## src/rtl/alu_muldiv_seq.sv

```systemverilog
// Sequential unsigned MULTU/DIVU engine that borrows the shared 32-bit ALU,
// issuing one add (multiply) or subtract (restoring divide) per cycle.
module alu_muldiv_seq #(
  parameter logic [3:0] ALU_AND = 4'd0,
  parameter logic [3:0] ALU_ADD = 4'd2,
  parameter logic [3:0] ALU_SUB = 4'd6
) (
  input  logic        clk,
  input  logic        rst_n,
  input  logic        start,
  input  logic        op,
  input  logic [31:0] src_a,
  input  logic [31:0] src_b,
  output logic        busy,
  output logic        done,
  output logic [31:0] hi,
  output logic [31:0] lo,
  output logic        div_zero,
  output logic [31:0] alu_a,
  output logic [31:0] alu_b,
  output logic [3:0]  alu_signal,
  input  logic [31:0] alu_result
);

  typedef enum logic [1:0] {StIdle, StMul, StDiv, StDone} stateT;

  stateT       stateQ, stateD;
  logic [4:0]  cntQ, cntD;
  logic [31:0] hiQ, hiD;      // P (multiply) or R (divide)
  logic [31:0] loQ, loD;      // Q: multiplier / dividend-quotient
  logic [31:0] mQ, mD;        // M (multiplicand) or D (divisor)
  logic        divZeroQ, divZeroD;
  logic        carry, borrow;
  logic [31:0] shifted;

  always_comb begin
    stateD     = stateQ;
    cntD       = cntQ;
    hiD        = hiQ;
    loD        = loQ;
    mD         = mQ;
    divZeroD   = divZeroQ;
    alu_a      = 32'd0;
    alu_b      = 32'd0;
    alu_signal = ALU_AND;
    carry      = 1'b0;
    borrow     = 1'b0;
    shifted    = 32'd0;

    unique case (stateQ)
      StIdle: begin
        if (start) begin
          cntD = 5'd0;
          if (!op) begin
            hiD      = 32'd0;
            loD      = src_b;
            mD       = src_a;
            divZeroD = 1'b0;
            stateD   = StMul;
          end else if (src_b != 32'd0) begin
            hiD      = 32'd0;
            loD      = src_a;
            mD       = src_b;
            divZeroD = 1'b0;
            stateD   = StDiv;
          end else begin
            hiD      = src_a;
            loD      = 32'hFFFF_FFFF;
            mD       = src_b;
            divZeroD = 1'b1;
            stateD   = StDone;
          end
        end
      end

      StMul: begin
        alu_a      = hiQ;
        alu_b      = mQ;
        alu_signal = ALU_ADD;
        carry      = (hiQ[31] & mQ[31]) | ((hiQ[31] | mQ[31]) & ~alu_result[31]);
        if (loQ[0]) begin
          hiD = {carry, alu_result[31:1]};
          loD = {alu_result[0], loQ[31:1]};
        end else begin
          hiD = {1'b0, hiQ[31:1]};
          loD = {hiQ[0], loQ[31:1]};
        end
        cntD = cntQ + 5'd1;
        if (cntQ == 5'd31) stateD = StDone;
      end

      StDiv: begin
        shifted    = {hiQ[30:0], loQ[31]};
        alu_a      = shifted;
        alu_b      = mQ;
        alu_signal = ALU_SUB;
        borrow     = (~shifted[31] & mQ[31]) | (~(shifted[31] ^ mQ[31]) & alu_result[31]);
        // A set R[31] means the shifted-out bit makes S >= D regardless of borrow.
        if (hiQ[31] | ~borrow) begin
          hiD = alu_result;
          loD = {loQ[30:0], 1'b1};
        end else begin
          hiD = shifted;
          loD = {loQ[30:0], 1'b0};
        end
        cntD = cntQ + 5'd1;
        if (cntQ == 5'd31) stateD = StDone;
      end

      StDone: stateD = StIdle;

      default: stateD = StIdle;
    endcase
  end

  always_ff @(posedge clk or negedge rst_n) begin
    if (!rst_n) begin
      stateQ   <= StIdle;
      cntQ     <= 5'd0;
      hiQ      <= 32'd0;
      loQ      <= 32'd0;
      mQ       <= 32'd0;
      divZeroQ <= 1'b0;
    end else begin
      stateQ   <= stateD;
      cntQ     <= cntD;
      hiQ      <= hiD;
      loQ      <= loD;
      mQ       <= mD;
      divZeroQ <= divZeroD;
    end
  end

  assign busy     = (stateQ != StIdle);
  assign done     = (stateQ == StDone);
  assign hi       = hiQ;
  assign lo       = loQ;
  assign div_zero = divZeroQ;

endmodule
```

## config.mk

```make
export PLATFORM = ihp-sg13g2
export DESIGN_NAME = alu_muldiv_seq
export DESIGN_NICKNAME = d
export VERILOG_FILES = /design/src/rtl/alu_muldiv_seq.sv
export SDC_FILE = /design/constraint.sdc
export NUM_CORES = 1
export LEC_CHECK = 0
export BUFFER_PORTS_ARGS = -buffer_cell sg13g2_buf_2
export CAP_MARGIN = 30
export CELL_PAD_IN_SITES_DETAIL_PLACEMENT = 1
export CELL_PAD_IN_SITES_GLOBAL_PLACEMENT = 2
export CORE_MARGIN = 20
export CORE_UTILIZATION = 34
export CTS_BUF_LIST = sg13g2_buf_4
export DETAILED_ROUTE_END_ITERATION = 12
export PLACE_DENSITY_LB_ADDON = 0.08
export SYNTH_ARGS = -nofsm -noshare
export SYNTH_HDL_FRONTEND = slang
export SYNTH_SLANG_ARGS = --single-unit
```

## constraint.sdc

```tcl
create_clock -name clk -period 1.8 [get_ports clk]
set_clock_uncertainty 0.05 [all_clocks]
set_input_delay 0.54 -clock clk [delete_from_list [all_inputs] [get_ports clk]]
set_output_delay 0.54 -clock clk [all_outputs]
set_load 0.02 [all_outputs]
```

======== After elaboration in Yosys (flattened, before gate mapping) ========
Index checks and enable logic that the tools add are counted.
Widths: inputs -> output; s select.
word-level totals
  logic and storage cells ................. 61
  input port bits ......................... 100
  output and inout bits ................... 135
  register bits after elaboration ......... 104
operators by class
  multiplexer cells ....................... 25
  reduce and logical (&&, ||, !) cells .... 10
  bitwise operators ....................... 13
  add/sub/neg operators ................... 1
  equality and inequality tests ........... 6
operators with widths
  cell                 count
  $mux 32              11
  $pmux 32 s3          2
  $pmux 32 s2          1
  $reduce_bool 32->1   1
  $pmux 5 s2           1
  $reduce_and 2->1     4
  $mux 2               3
  $pmux 2 s3           1
  $pmux 3 s2           1
  $add 5x1->5 const B  1
  $eq 5x5->1 const B   1
  $mux 5               1
  $and 1x1->1          4
  $eq 2x2->1 const B   2
  $mux 1               4
  $not 1->1            4
  $or 1x1->1           4
  $reduce_bool 2->1    2
  $reduce_bool 3->1    1
  $eq 2x1->1 const B   1
  $logic_not 2->1      1
  $ne 2x1->1 const B   1
  $ne 2x2->1 const B   1
  $reduce_or 2->1      1
  $xor 1x1->1          1

======== Logic depth before layout (Yosys ltp) ========
Gate-level depths: netlist of run 1.
  depth in word-level cells ............... 8
  depth in mapped cells ................... 9
  depth with buffers taken out ............ 7

======== Worst setup path before layout of run 1 ========
OpenSTA, ideal clock, no wires.
  kind .................................... in2reg
  from .................................... input port src_b[23]
  to ...................................... register hiQ[10] (netlist: hi[10])
  stages .................................. 6
  path slack .............................. 0.187 ns
  library setup time ...................... 0.130 ns
  arrival time ............................ 1.434 ns
  path buffers ............................ 1
  required time ........................... 1.620 ns
  cell sequence ........................... nor4_2 nand4_1 nor4_2 buf_8 nand2_2 a22oi_1
between the ends
  longest elaborated chain between the ends .. 5
ends and longest elaborated chain
  what                  RTL line  text
  start, declared       13        input logic [31:0] src_b,
  $reduce_bool 32->1    60        end else if (src_b != 32'd0) begin
  $mux 32               60
  $mux 32               54        if (!op) begin
  $mux 32               52        if (start) begin
  $pmux 32 s3           50        unique case (stateQ)
  end signal, assigned  127       hiQ <= hiD;
  end, declared         29        logic [31:0] hiQ, hiD;
No other way between the ends. The select of a mux whose other input is x is not followed.
A chain may end at the register's enable or synchronous reset.

======== Worst setup path in the final report of run 1 ========
  from .................................... register stateQ[0]
  to ...................................... output port alu_b[10]
between the ends
  longest elaborated chain between the ends .. 3
  elaborated cells between the ends (all ways) .. 4
  those cells by class .................... 2 x eq/ne; 1 x mux; 1 x reduce/logical
ends and longest elaborated chain
  what                                      RTL line  text
  start, declared                           27        stateT stateQ, stateD;
  start signal, assigned                    118       stateQ <= StIdle;
  start signal, assigned                    125       stateQ <= stateD;
  $eq 2x2->1 or $eq 2x1->1 (tied branches)  50
  $reduce_or 2->1 (no line) (*)             n/a
  $mux 32 (*)                               50
  end, declared                             20        output logic [31:0] alu_b,
Mark *: on every way between the ends. The rest lies on a longest branch, timed or not.

==> key figures, run 1 <==
Status
  • Outcome: finished, violations left
  • Failing checks: max-fanout violations, negative setup slack

Clocking
  • CTS tree: built
  • Latest clock arrival within the worst-skew pair: a little over 0.3 ns
  • Clk buf depth: 2
  • CTS Buf Count: 17
  • Hold-fix buffers at CTS: 0
  • Root buf cell: buf_4
  • Reg clk slew, reported paths: around 0.060 ns
  • CTS H-Tree Depth: 4
  • Sink Count: about 100

Worst setup path
  • Crit path launch type: flop
  • CP max FO: 8
  • Data arrival, critical path: between 1 and 1.5 ns
  • Critical path endpoint category: output port
  • Required @ worst endpoint: 1.21 ns
  • Crit Path Class: reg -> out

Die
  • Die Y-Extent: approximately 240 um
  • Full die area: between 50000 and 60000 sq um
  • Initial Util: 0.351
  • Rows: 51
  • IO Count: between 200 and 250
  • Tapcells: 0
  • Total core area: around 38000 sq um
  • Die Width: around 240 um

Timing
  • Final Hold Viols: 0
  • Hold_ws: about 0.24 ns
  • Minimum clock period: 1.82 ns
  • RSZ-0062 raised after global routing: true
  • Fin worst setup slack: -0.0168 ns
  • Achievable Freq: roughly 550 MHz
  • Crit share post-route: 1.01
  • Relative slew slack: 0.893
  • Final setup vio count: 6
  • Max-fanout violation count: 1
  • Slew of the pin with the lowest slew margin: ~0.27 ns
  • Pins Over Slew Limit: 0

Drt
  • Antenna Nets Post-Route: 0
  • DRC: 0
  • First DRT Iteration DRCs: approximately 450
  • Total detailed-routing wirelength: about 44000 um
  • Total iterations of the first detailed-routing run: 4
  • Vias per inst: between 6 and 7
  • Via count: 8063
  • Routed WL per cell: ~33 um

Logic synthesis
  • Flop and latch count out of synthesis: between 100 and 150
  • Commonest cells post-synth: 104 x dfrbpq_1, 104 x inv_1, 102 x a21oi_1, 99 x a22oi_1, 73 x buf_1
  • Predominant post-synthesis flop cell: dfrbpq_1
  • Synthesized area: 13400 sq um
  • Syn Inst Count: between 900 and 1k
  • Top cell type's share of synthesized area: 0.381
  • Synth top area cells: dfrbpq_1 38%, mux2_1 8.4%, a22oi_1 8.0%
  • Sequential area share after synthesis: 0.381
  • Average size of a mapped cell: approximately 14 sq um
  • Dominant cell type by area after synthesis: dfrbpq_1
  • Warnings from Yosys: 1
  • Netlist cell types: 28

Layout
  • Layout cell share with drive strength beyond 1: 0.277
  • Area Overhead vs Synth: 35.0%
  • Final layout net count: roughly 1.4k
  • N_diodes: 0

Flow run
  • Number of max-cap violations: 0

Worst hold path
  • Hold crit path type: reg -> reg

Power and ir drop
  • Max VDD drop: between 15000 and 20000 uV
  • LEAKAGE: about 1.3 uW
  • Pwr/cell area: between 700 and 800 nW/um^2

Global routing
  • Vias in the first global route: roughly 8.7k
  • Global route overflow: 0
  • Total GRT Usage: 0.0999
  • Initial antenna violation count: 0
  • Largest net degree at the start of global routing: 17
  • First-pass GRT wire length: 64900 um

Placed design
  • Buffers added on ports: 232
  • Pre-CTS setup slack: -0.545 ns
  • Dpl hpwl: approximately 36000 um
  • Final Wtd Congestion: roughly 0.6
[final cells by class]
cell class	instances	area [sq um]
timing repair buffer	446	5070
tie	2	14.5
clock buffer	17	247
clock inverter	8	43.5
multi-input combinational	636	6960
fill	2702	20100
inverter	106	611
sequential	104	5100
[routing by layer]
layer | GRT usage | vias to the layer above | wire (um)
Metal5 | 0 | - | 0
Metal4 | 0.00122 | 0 | 538
Metal3 | 0.167 | 68 | 20200
Metal2 | 0.238 | 3822 | 23000
Metal1 | - | 4173 | -
[final timing paths]
kind	start	end	slack (ns)	cells after the start
worst max-delay path	stateQ[0]	alu_b[10]	-0.02	9
worst min-delay path	mQ[23]	mQ[23]	0.24	2
worst max register to register	stateQ[0]	lo[16]	0.09	17
worst min register to register	mQ[23]	mQ[23]	0.24	2
max in group asynchronous	rst_n	hi[6]	0.80	3
min in group asynchronous	rst_n	mQ[27]	0.45	1
[layout by cell type, fill, tap and decap left out, drive strengths merged]
cell / Yosys / layout
nor2: 9 / 9
nor3: 2 / 2
a22oi: 99 / 99
nand4: 3 / 3
nor4: 10 / 10
buf: 92 / 463
nor2b: 3 / 3
o21ai: 69 / 69
or2: 31 / 31
mux2: 62 / 62
dfrbpq: 104 / 104
a221oi: 65 / 65
and2: 68 / 68
and3: 1 / 1
tielo: 1 / 2
nand2b: 35 / 35
a21oi: 102 / 102
inv: 106 / 114
nand2: 70 / 70
a21o: 3 / 3
nand3: 4 / 4
[cell families after synthesis]
family / count (synthesis) / share of synthesized area
muxes: 62 / 0.0842
DFF: 104 / 0.381
other: 1 / 0.000543
AOI/OAI and AO/OA: 338 / 0.270
and+or+nand+nor: 236 / 0.164
buffers and inverters: 198 / 0.100
[worst max-delay path, stage by stage (launching register included)]
cell      delay, ns
dfrbpq_2       0.21
nand2b_2       0.10
inv_4          0.04
nor2_2         0.09
buf_8          0.11
inv_16         0.03
buf_16         0.07
buf_16         0.07
and2_1         0.09
buf_8          0.09
[registers in the layout, indices dropped and copies added, names as in the netlist]
name	count
stateQ	2
hi	32
mQ	32
cntQ	5
lo	32
div_zero	1
[where the power goes]
part | switching [uW] | internal (uW) | total, uW
Clock | 553 | 360 | 914
Combinational | 3980 | 3660 | 7640
Sequential | 772 | 4720 | 5490
[stage by stage]
stage,TNS [ns],instances,total power (uW),util,cell area (sq um)
floorplan,0,940,9250,-,13400
global placement,-16.47,1265,12100,0.432,16500
detailed placement,-17.78,1266,12200,0.432,16500
CTS,-0.777,1308,13300,0.446,17000
global route,-3.12,1319,15000,0.473,18000
finish,-0.0241,1319,14000,0.473,18000
[what timing repair did]
item,CTS,global route
cloned,0,0
setup buffers,17,15
pin swaps,2,13
endpoints found under the setup margin,74,107
resized for setup,28,91
(Power assumes the default switching activity.)
==> inputs of run 2 (changes only) <==
--- a/config.mk
+++ b/config.mk
@@ -9,11 +9,14 @@
 export CAP_MARGIN = 30
 export CELL_PAD_IN_SITES_DETAIL_PLACEMENT = 1
 export CELL_PAD_IN_SITES_GLOBAL_PLACEMENT = 2
+export CORE_ASPECT_RATIO = 0.8
 export CORE_MARGIN = 20
 export CORE_UTILIZATION = 34
 export CTS_BUF_LIST = sg13g2_buf_4
 export DETAILED_ROUTE_END_ITERATION = 12
+export GPL_TIMING_DRIVEN = 0
 export PLACE_DENSITY_LB_ADDON = 0.08
+export REMOVE_ABC_BUFFERS = 1
 export SYNTH_ARGS = -nofsm -noshare
 export SYNTH_HDL_FRONTEND = slang
 export SYNTH_SLANG_ARGS = --single-unit
==> key figures, run 2 (synthesis gave the netlist of run 1 again) <==
Worst setup path
  • Max incr delay on CP: 0.25 ns (+0.04 ns)
  • Worst-path cell chain: buf_8, buf_16, nor2b_2, buf_8, buf_16, buf_1, buf_8, buf_16, a22oi_1, inv_1, buf_8
  • Delay-heaviest family, CP: buffers and inverters
  • CP max FO: 7 (-1)
  • Data arrival, critical path: 1.51 ns (+0.28 ns)
  • Required @ worst endpoint: 1.21 ns (about the same)
  • Most used cell, CP: buf_8
  • FF-to-FF path depth: 16 (-1)
  • Crit path launch type: flop
  • Critical path endpoint category: output port
  • Crit-path slowest cell: dfrbpq_2
  • Crit Path Class: reg -> out
  • WP depth: 11 (+2)
  • CP bufs+invs: 9 (+3)

Global routing
  • Total GRT Usage: 0.111 (+0.0114)
  • Vias in the first global route: 8838 (+1.4%)
  • Global route overflow: 0 (unchanged)
  • Largest net degree at the start of global routing: 17 (unchanged)
  • First-pass GRT wire length: 71100 um (+9.5%)
  • Initial antenna violation count: 0 (unchanged)

Timing
  • Crit share post-route: 1.17 (+0.158)
  • Slew of the pin with the lowest slew margin: 0.279 ns (+0.0110 ns)
  • Pins Over Slew Limit: 0 (unchanged)
  • Fin worst setup slack: -0.301 ns (-0.284 ns)
  • Relative slew slack: 0.889 (-0.00440)
  • Max-fanout violation count: 1 (unchanged)
  • Final Hold Viols: 0 (unchanged)
  • Minimum clock period: 2.10 ns (+0.284 ns)
  • Hold_ws: 0.240 ns (-0.000773 ns)
  • Achievable Freq: 476 MHz (-14%)
  • Final setup vio count: 66 (+60)
  • RSZ-0062 raised after global routing: true

Die
  • Initial Util: 0.347 (-0.00321)
  • IO Count: 235 (unchanged)
  • Rows: 46 (-9.8%)
  • Die Width: 262 um (+9.8%)
  • Tapcells: 0 (unchanged)
  • Full die area: 56900 sq um (+0.17%)
  • Die Y-Extent: 217 um (-8.8%)
  • Total core area: 38500 sq um (+0.92%)

Layout
  • N_diodes: 0 (unchanged)
  • Layout cell share with drive strength beyond 1: 0.302 (+0.0241)
  • Area Overhead vs Synth: 38.1%
  • Final Util: 0.480 (+0.00661)
  • Final layout net count: 1394 (-1.3%)
  • Commonest non-fill, non-tap cell in the layout: buf_2
  • Commonest non-fill, non-tap cells in the layout: 216 x buf_2, 110 x inv_1, 107 x buf_1

Clocking
  • Reg clk slew, reported paths: 0.06 ns (about the same)
  • Hold-fix buffers at CTS: 0 (unchanged)
  • CTS tree: built
  • Root buf cell: buf_4
  • Sink Count: 104 (unchanged)
  • CTS H-Tree Depth: 4 (unchanged)
  • Latest clock arrival within the worst-skew pair: 0.31 ns (about the same)
  • CTS Buf Count: 17 (unchanged)
  • Clk buf depth: 2 (unchanged)

Placed design
  • Buffers added on ports: 232 (unchanged)
  • Dpl hpwl: 39200 um (+9.6%)
  • Final Wtd Congestion: 0.558 (-7.4%)

Drt
  • Via count: 8348 (+3.5%)
  • First DRT Iteration DRCs: 407 (-8.5%)
  • Wire length on Metal4: 1360 um (+150%)
  • Routed WL per cell: 38.2 um (+15%)
  • Detail Route Metal3 WL: 22600 um (+12%)
  • Total iterations of the first detailed-routing run: 5 (+1)
  • Vias per inst: 6.42 (+5.0%)
  • Routed length on Metal2: 25700 um (+12%)
  • Total detailed-routing wirelength: 49700 um (+13%)
  • Antenna Nets Post-Route: 0 (unchanged)
  • DRC: 0 (unchanged)

Worst hold path
  • Hold crit path type: reg -> reg
  • Hold path depth: 2 (unchanged)

Power and ir drop
  • LEAKAGE: 1.28 uW (+0.99%)
  • Pwr/cell area: 809 nW/um^2 (+3.9%)
  • Max VDD drop: 9160 uV (-52%)

Status
  • Outcome: finished, violations left
  • Failing checks: max-fanout violations, negative setup slack

Flow run
  • Number of max-cap violations: 0 (unchanged)
-- run 2: cell types whose count changed in the layout (fill, tap and decap cells not counted), sizes merged --
cell	previous run	this run
buf	463	444
-- run 2: stage by stage --
stage          instances  TNS (ns)  instance area (sq um)  total power (uW)  setup slack, ns
2_1_floorplan        848   -310.82                  12600              9200            -2.31
3_5_place_dp        1230   -118.01                  15800             12100            -1.74
6_report            1300    -15.50                  18500             14900           -0.301
5_1_grt             1300    -24.14                  18500             15800           -0.414
4_1_cts             1282    -17.40                  17600             14300           -0.323
3_3_place_gp        1080   -686.98                  14700             11900            -4.73
-- run 2: area by class of cell --
| cell class | count | area, sq um |
|---|---|---|
| multi-input cells | 636 | 6980 |
| tie cells | 2 | 14.5 |
| fillers | 2693 | 20000 |
| inverters | 106 | 591 |
| clock inverters | 8 | 43.5 |
| flip-flops and latches | 104 | 5100 |
| clock buffers | 17 | 247 |
| repair buffers | 427 | 5490 |
-- run 2: final timing paths --
| path | start | to | slack, ns |
|---|---|---|---|
| setup / recovery | stateQ[0] | alu_a[3] | -0.30 |
| max in group asynchronous | rst_n | lo[3] | 0.47 |
| hold reg to reg | mQ[9] | mQ[9] | 0.24 |
| min in group asynchronous | rst_n | mQ[22] | 0.64 |
| setup reg to reg | stateQ[0] | hi[7] | 0.06 |
| hold / removal | mQ[9] | mQ[9] | 0.24 |
-- run 2: worst reg2reg max path, delay by kind of cell, from the launching register on --
kind | cells | stage delay [ns]
buffers and inverters | 11 | 0.94
AND/OR/NAND/NOR | 4 | 0.32
flip-flops | 1 | 0.24
AO/OA/AOI/OAI | 1 | 0.08
-- run 2: what timing repair did --
action,4_1_cts,5_1_grt
endpoints found under the hold margin,0,0
endpoints found under the setup margin,171,129
setup buffers,34,21
gates resized for setup,170,81
pin swaps,16,8
-- run 2: power breakdown --
| group | total (uW) | switching (uW) | internal, uW |
|---|---|---|---|
| clock network | 948 | 586 | 361 |
| logic | 8520 | 4360 | 4160 |
| registers | 5470 | 747 | 4720 |
-- run 2: routing by layer --
layer / global-route usage / part of all wire
Metal3: 0.185 / 0.46
Metal5: 0 / 0
Metal2: 0.269 / 0.52
Metal4: 0 / 0.027
==> inputs of run 3 (changes only) <==
--- a/config.mk
+++ b/config.mk
@@ -9,7 +9,6 @@
 export CAP_MARGIN = 30
 export CELL_PAD_IN_SITES_DETAIL_PLACEMENT = 1
 export CELL_PAD_IN_SITES_GLOBAL_PLACEMENT = 2
-export CORE_ASPECT_RATIO = 0.8
 export CORE_MARGIN = 20
 export CORE_UTILIZATION = 34
 export CTS_BUF_LIST = sg13g2_buf_4
==> key figures, run 3 (synthesis gave the netlist of run 1 again) <==
Layout
  • Commonest non-fill, non-tap cells in the layout: 241 x buf_2, 135 x buf_1, 110 x inv_1
  • Final Instance Area: 18000 sq um (-2.5%)
  • N_diodes: 0 (unchanged)
  • Non-filler cells, final: 1319 (+1.5%)
  • Commonest non-fill, non-tap cell in the layout: buf_2
  • Final layout net count: 1413 (+1.4%)
  • Layout cell share with drive strength beyond 1: 0.287 (-0.0150)
  • Area Overhead vs Synth: 34.7%

Timing
  • Pins Over Slew Limit: 0 (unchanged)
  • Final Hold Viols: 0 (unchanged)
  • Final setup vio count: 65 (-1.5%)
  • Slew of the pin with the lowest slew margin: 0.280 ns (+0.00136 ns)
  • Crit share post-route: 1.14 (-0.0238)
  • Fin worst setup slack: -0.258 ns (+0.0429 ns)
  • Minimum clock period: 2.06 ns (-0.0429 ns)
  • Relative slew slack: 0.888 (about the same)
  • RSZ-0062 raised after global routing: true
  • Max-fanout violation count: 1 (unchanged)
  • Achievable Freq: 486 MHz (+2.1%)
  • Setup tns final: -10.78 ns (+4.72 ns)

Clocking
  • CTS Buf Count: 17 (unchanged)
  • Latest clock arrival within the worst-skew pair: 0.31 ns (about the same)
  • Sink Count: 104 (unchanged)
  • CTS H-Tree Depth: 4 (unchanged)
  • Hold-fix buffers at CTS: 0 (unchanged)
  • Reg clk slew, reported paths: 0.06 ns (about the same)
  • CTS tree: built
  • Clk buf depth: 2 (unchanged)
  • Root buf cell: buf_4

Die
  • Tapcells: 0 (unchanged)
  • Total core area: 38100 sq um (-0.91%)
  • Die Y-Extent: 238 um (+9.6%)
  • Die Width: 238 um (-8.9%)
  • Full die area: 56800 sq um (-0.17%)
  • Rows: 51 (+11%)
  • IO Count: 235 (unchanged)
  • Initial Util: 0.351 (+0.00321)

Placed design
  • Dpl hpwl: 38400 um (-2.0%)
  • Final Wtd Congestion: 0.576 (+3.2%)
  • Area post-placement: 15800 sq um (+0.18%)
  • DP Cell Count: 1234 (+0.33%)
  • Buffers added on ports: 232 (unchanged)

Global routing
  • First-pass GRT wire length: 70800 um (-0.42%)
  • Metal2 Use GR: 0.279 (+0.00926)
  • Largest net degree at the start of global routing: 17 (unchanged)
  • Total GRT Usage: 0.111 (-0.000615)
  • Vias in the first global route: 8815 (-0.26%)
  • Initial antenna violation count: 0 (unchanged)
  • Gr busiest metal: Metal2
  • Metal4 Usage GRT: 0.000684 (+0.000684)
  • Metal3 global-route usage: 0.175 (-0.00996)
  • Global route overflow: 0 (unchanged)

Worst setup path
  • CP max FO: 8 (+1)
  • Crit path launch type: flop
  • Required @ worst endpoint: 1.21 ns (about the same)
  • FF-to-FF path depth: 20 (+4)
  • Data arrival, critical path: 1.47 ns (-0.04 ns)
  • Critical path endpoint category: output port
  • Crit Path Class: reg -> out

Worst hold path
  • Hold path depth: 2 (unchanged)
  • Hold crit path type: reg -> reg

Drt
  • Routed WL per cell: 37.0 um (-3.1%)
  • Vias per inst: 6.33 (-1.5%)
  • DRC: 0 (unchanged)
  • Total detailed-routing wirelength: 48800 um (-1.6%)
  • Via count: 8344 (-0.048%)
  • First DRT Iteration DRCs: 425 (+4.4%)
  • Total iterations of the first detailed-routing run: 4 (-1)
  • Antenna Nets Post-Route: 0 (unchanged)

Power and ir drop
  • Max VDD drop: 14900 uV (+62%)
  • Sw power: 5490 uW (-3.6%)
  • Sequential Power Share: 0.383 (+0.017)
  • Comb pwr share: 0.551 (-0.019)
  • LEAKAGE: 1.26 uW (-1.4%)
  • Pwr/cell area: 792 nW/um^2 (-2.1%)
  • Clk network pwr share: 0.066 (+0.003)
  • Pint: 8770 uW (-5.1%)
  • Switching part of the total power: 0.385 (+0.00362)

Status
  • Outcome: finished, violations left
  • Failing checks: max-fanout violations, negative setup slack

Flow run
  • Number of max-cap violations: 0 (unchanged)
run 3: metrics by stage:
stage | utilization | hold WS [ns] | total power [uW] | worst slack, ns
after floorplan | - | 0.212 | 9200 | -2.31
after global placement | 0.386 | 0.221 | 11900 | -4.43
after detailed placement | 0.415 | 0.225 | 12000 | -1.52
after CTS | 0.449 | 0.241 | 13500 | -0.259
after global routing | 0.472 | 0.258 | 15200 | -0.385
final | 0.472 | 0.237 | 14300 | -0.258
run 3: layout make-up:
type                            count  area (sq um)
Clock inverter                      8          43.5
Timing Repair Buffer              446          5040
Inverter                          106           591
Multi-Input combinational cell    636          6970
Tie cell                            2          14.5
Sequential cell                   104          5100
Fill cell                        2714         20100
Clock buffer                       17           247
run 3: power groups by stage:
stage / registers [uW] / logic (uW) / clock network (uW)
2_1_floorplan: 5820 / 3370 / 0
3_3_place_gp: 5800 / 6050 / 0
3_5_place_dp: 5470 / 6560 / 0
4_1_cts: 5460 / 7100 / 955
5_1_grt: 5580 / 8550 / 1040
6_report: 5460 / 7860 / 943
run 3: routing by layer:
layer,wire [um],vias to the layer above
Metal1,-,4163
Metal5,0,-
Metal2,26300,4025
Metal3,21400,156
Metal4,1160,0
run 3: repair_timing:
action / 4_1_cts / 5_1_grt
pin swaps: 4 / 8
endpoints found under the setup margin: 157 / 123
cloned: 0 / 0
gates resized for setup: 118 / 93
setup buffers: 46 / 33
run 3: path summary, 6_finish.rpt:
path,from,slack [ns],end
setup reg to reg,stateQ[0],-0.09,lo[31]
setup / recovery,stateQ[0],-0.26,alu_b[21]
hold / removal,mQ[20],0.24,mQ[20]
hold reg to reg,mQ[20],0.24,mQ[20]
max in group asynchronous,rst_n,0.54,hi[26]
min in group asynchronous,rst_n,0.58,hi[6]
run 3: worst max-delay path, cell delays in order (launching register included):
cell      delay (ns)
dfrbpq_2        0.22
buf_8           0.08
nand2b_2        0.14
inv_4           0.05
buf_8           0.08
buf_16          0.06
nor2_2          0.04
inv_4           0.05
buf_4           0.13
buf_8           0.10
and2_1          0.09
buf_2           0.11
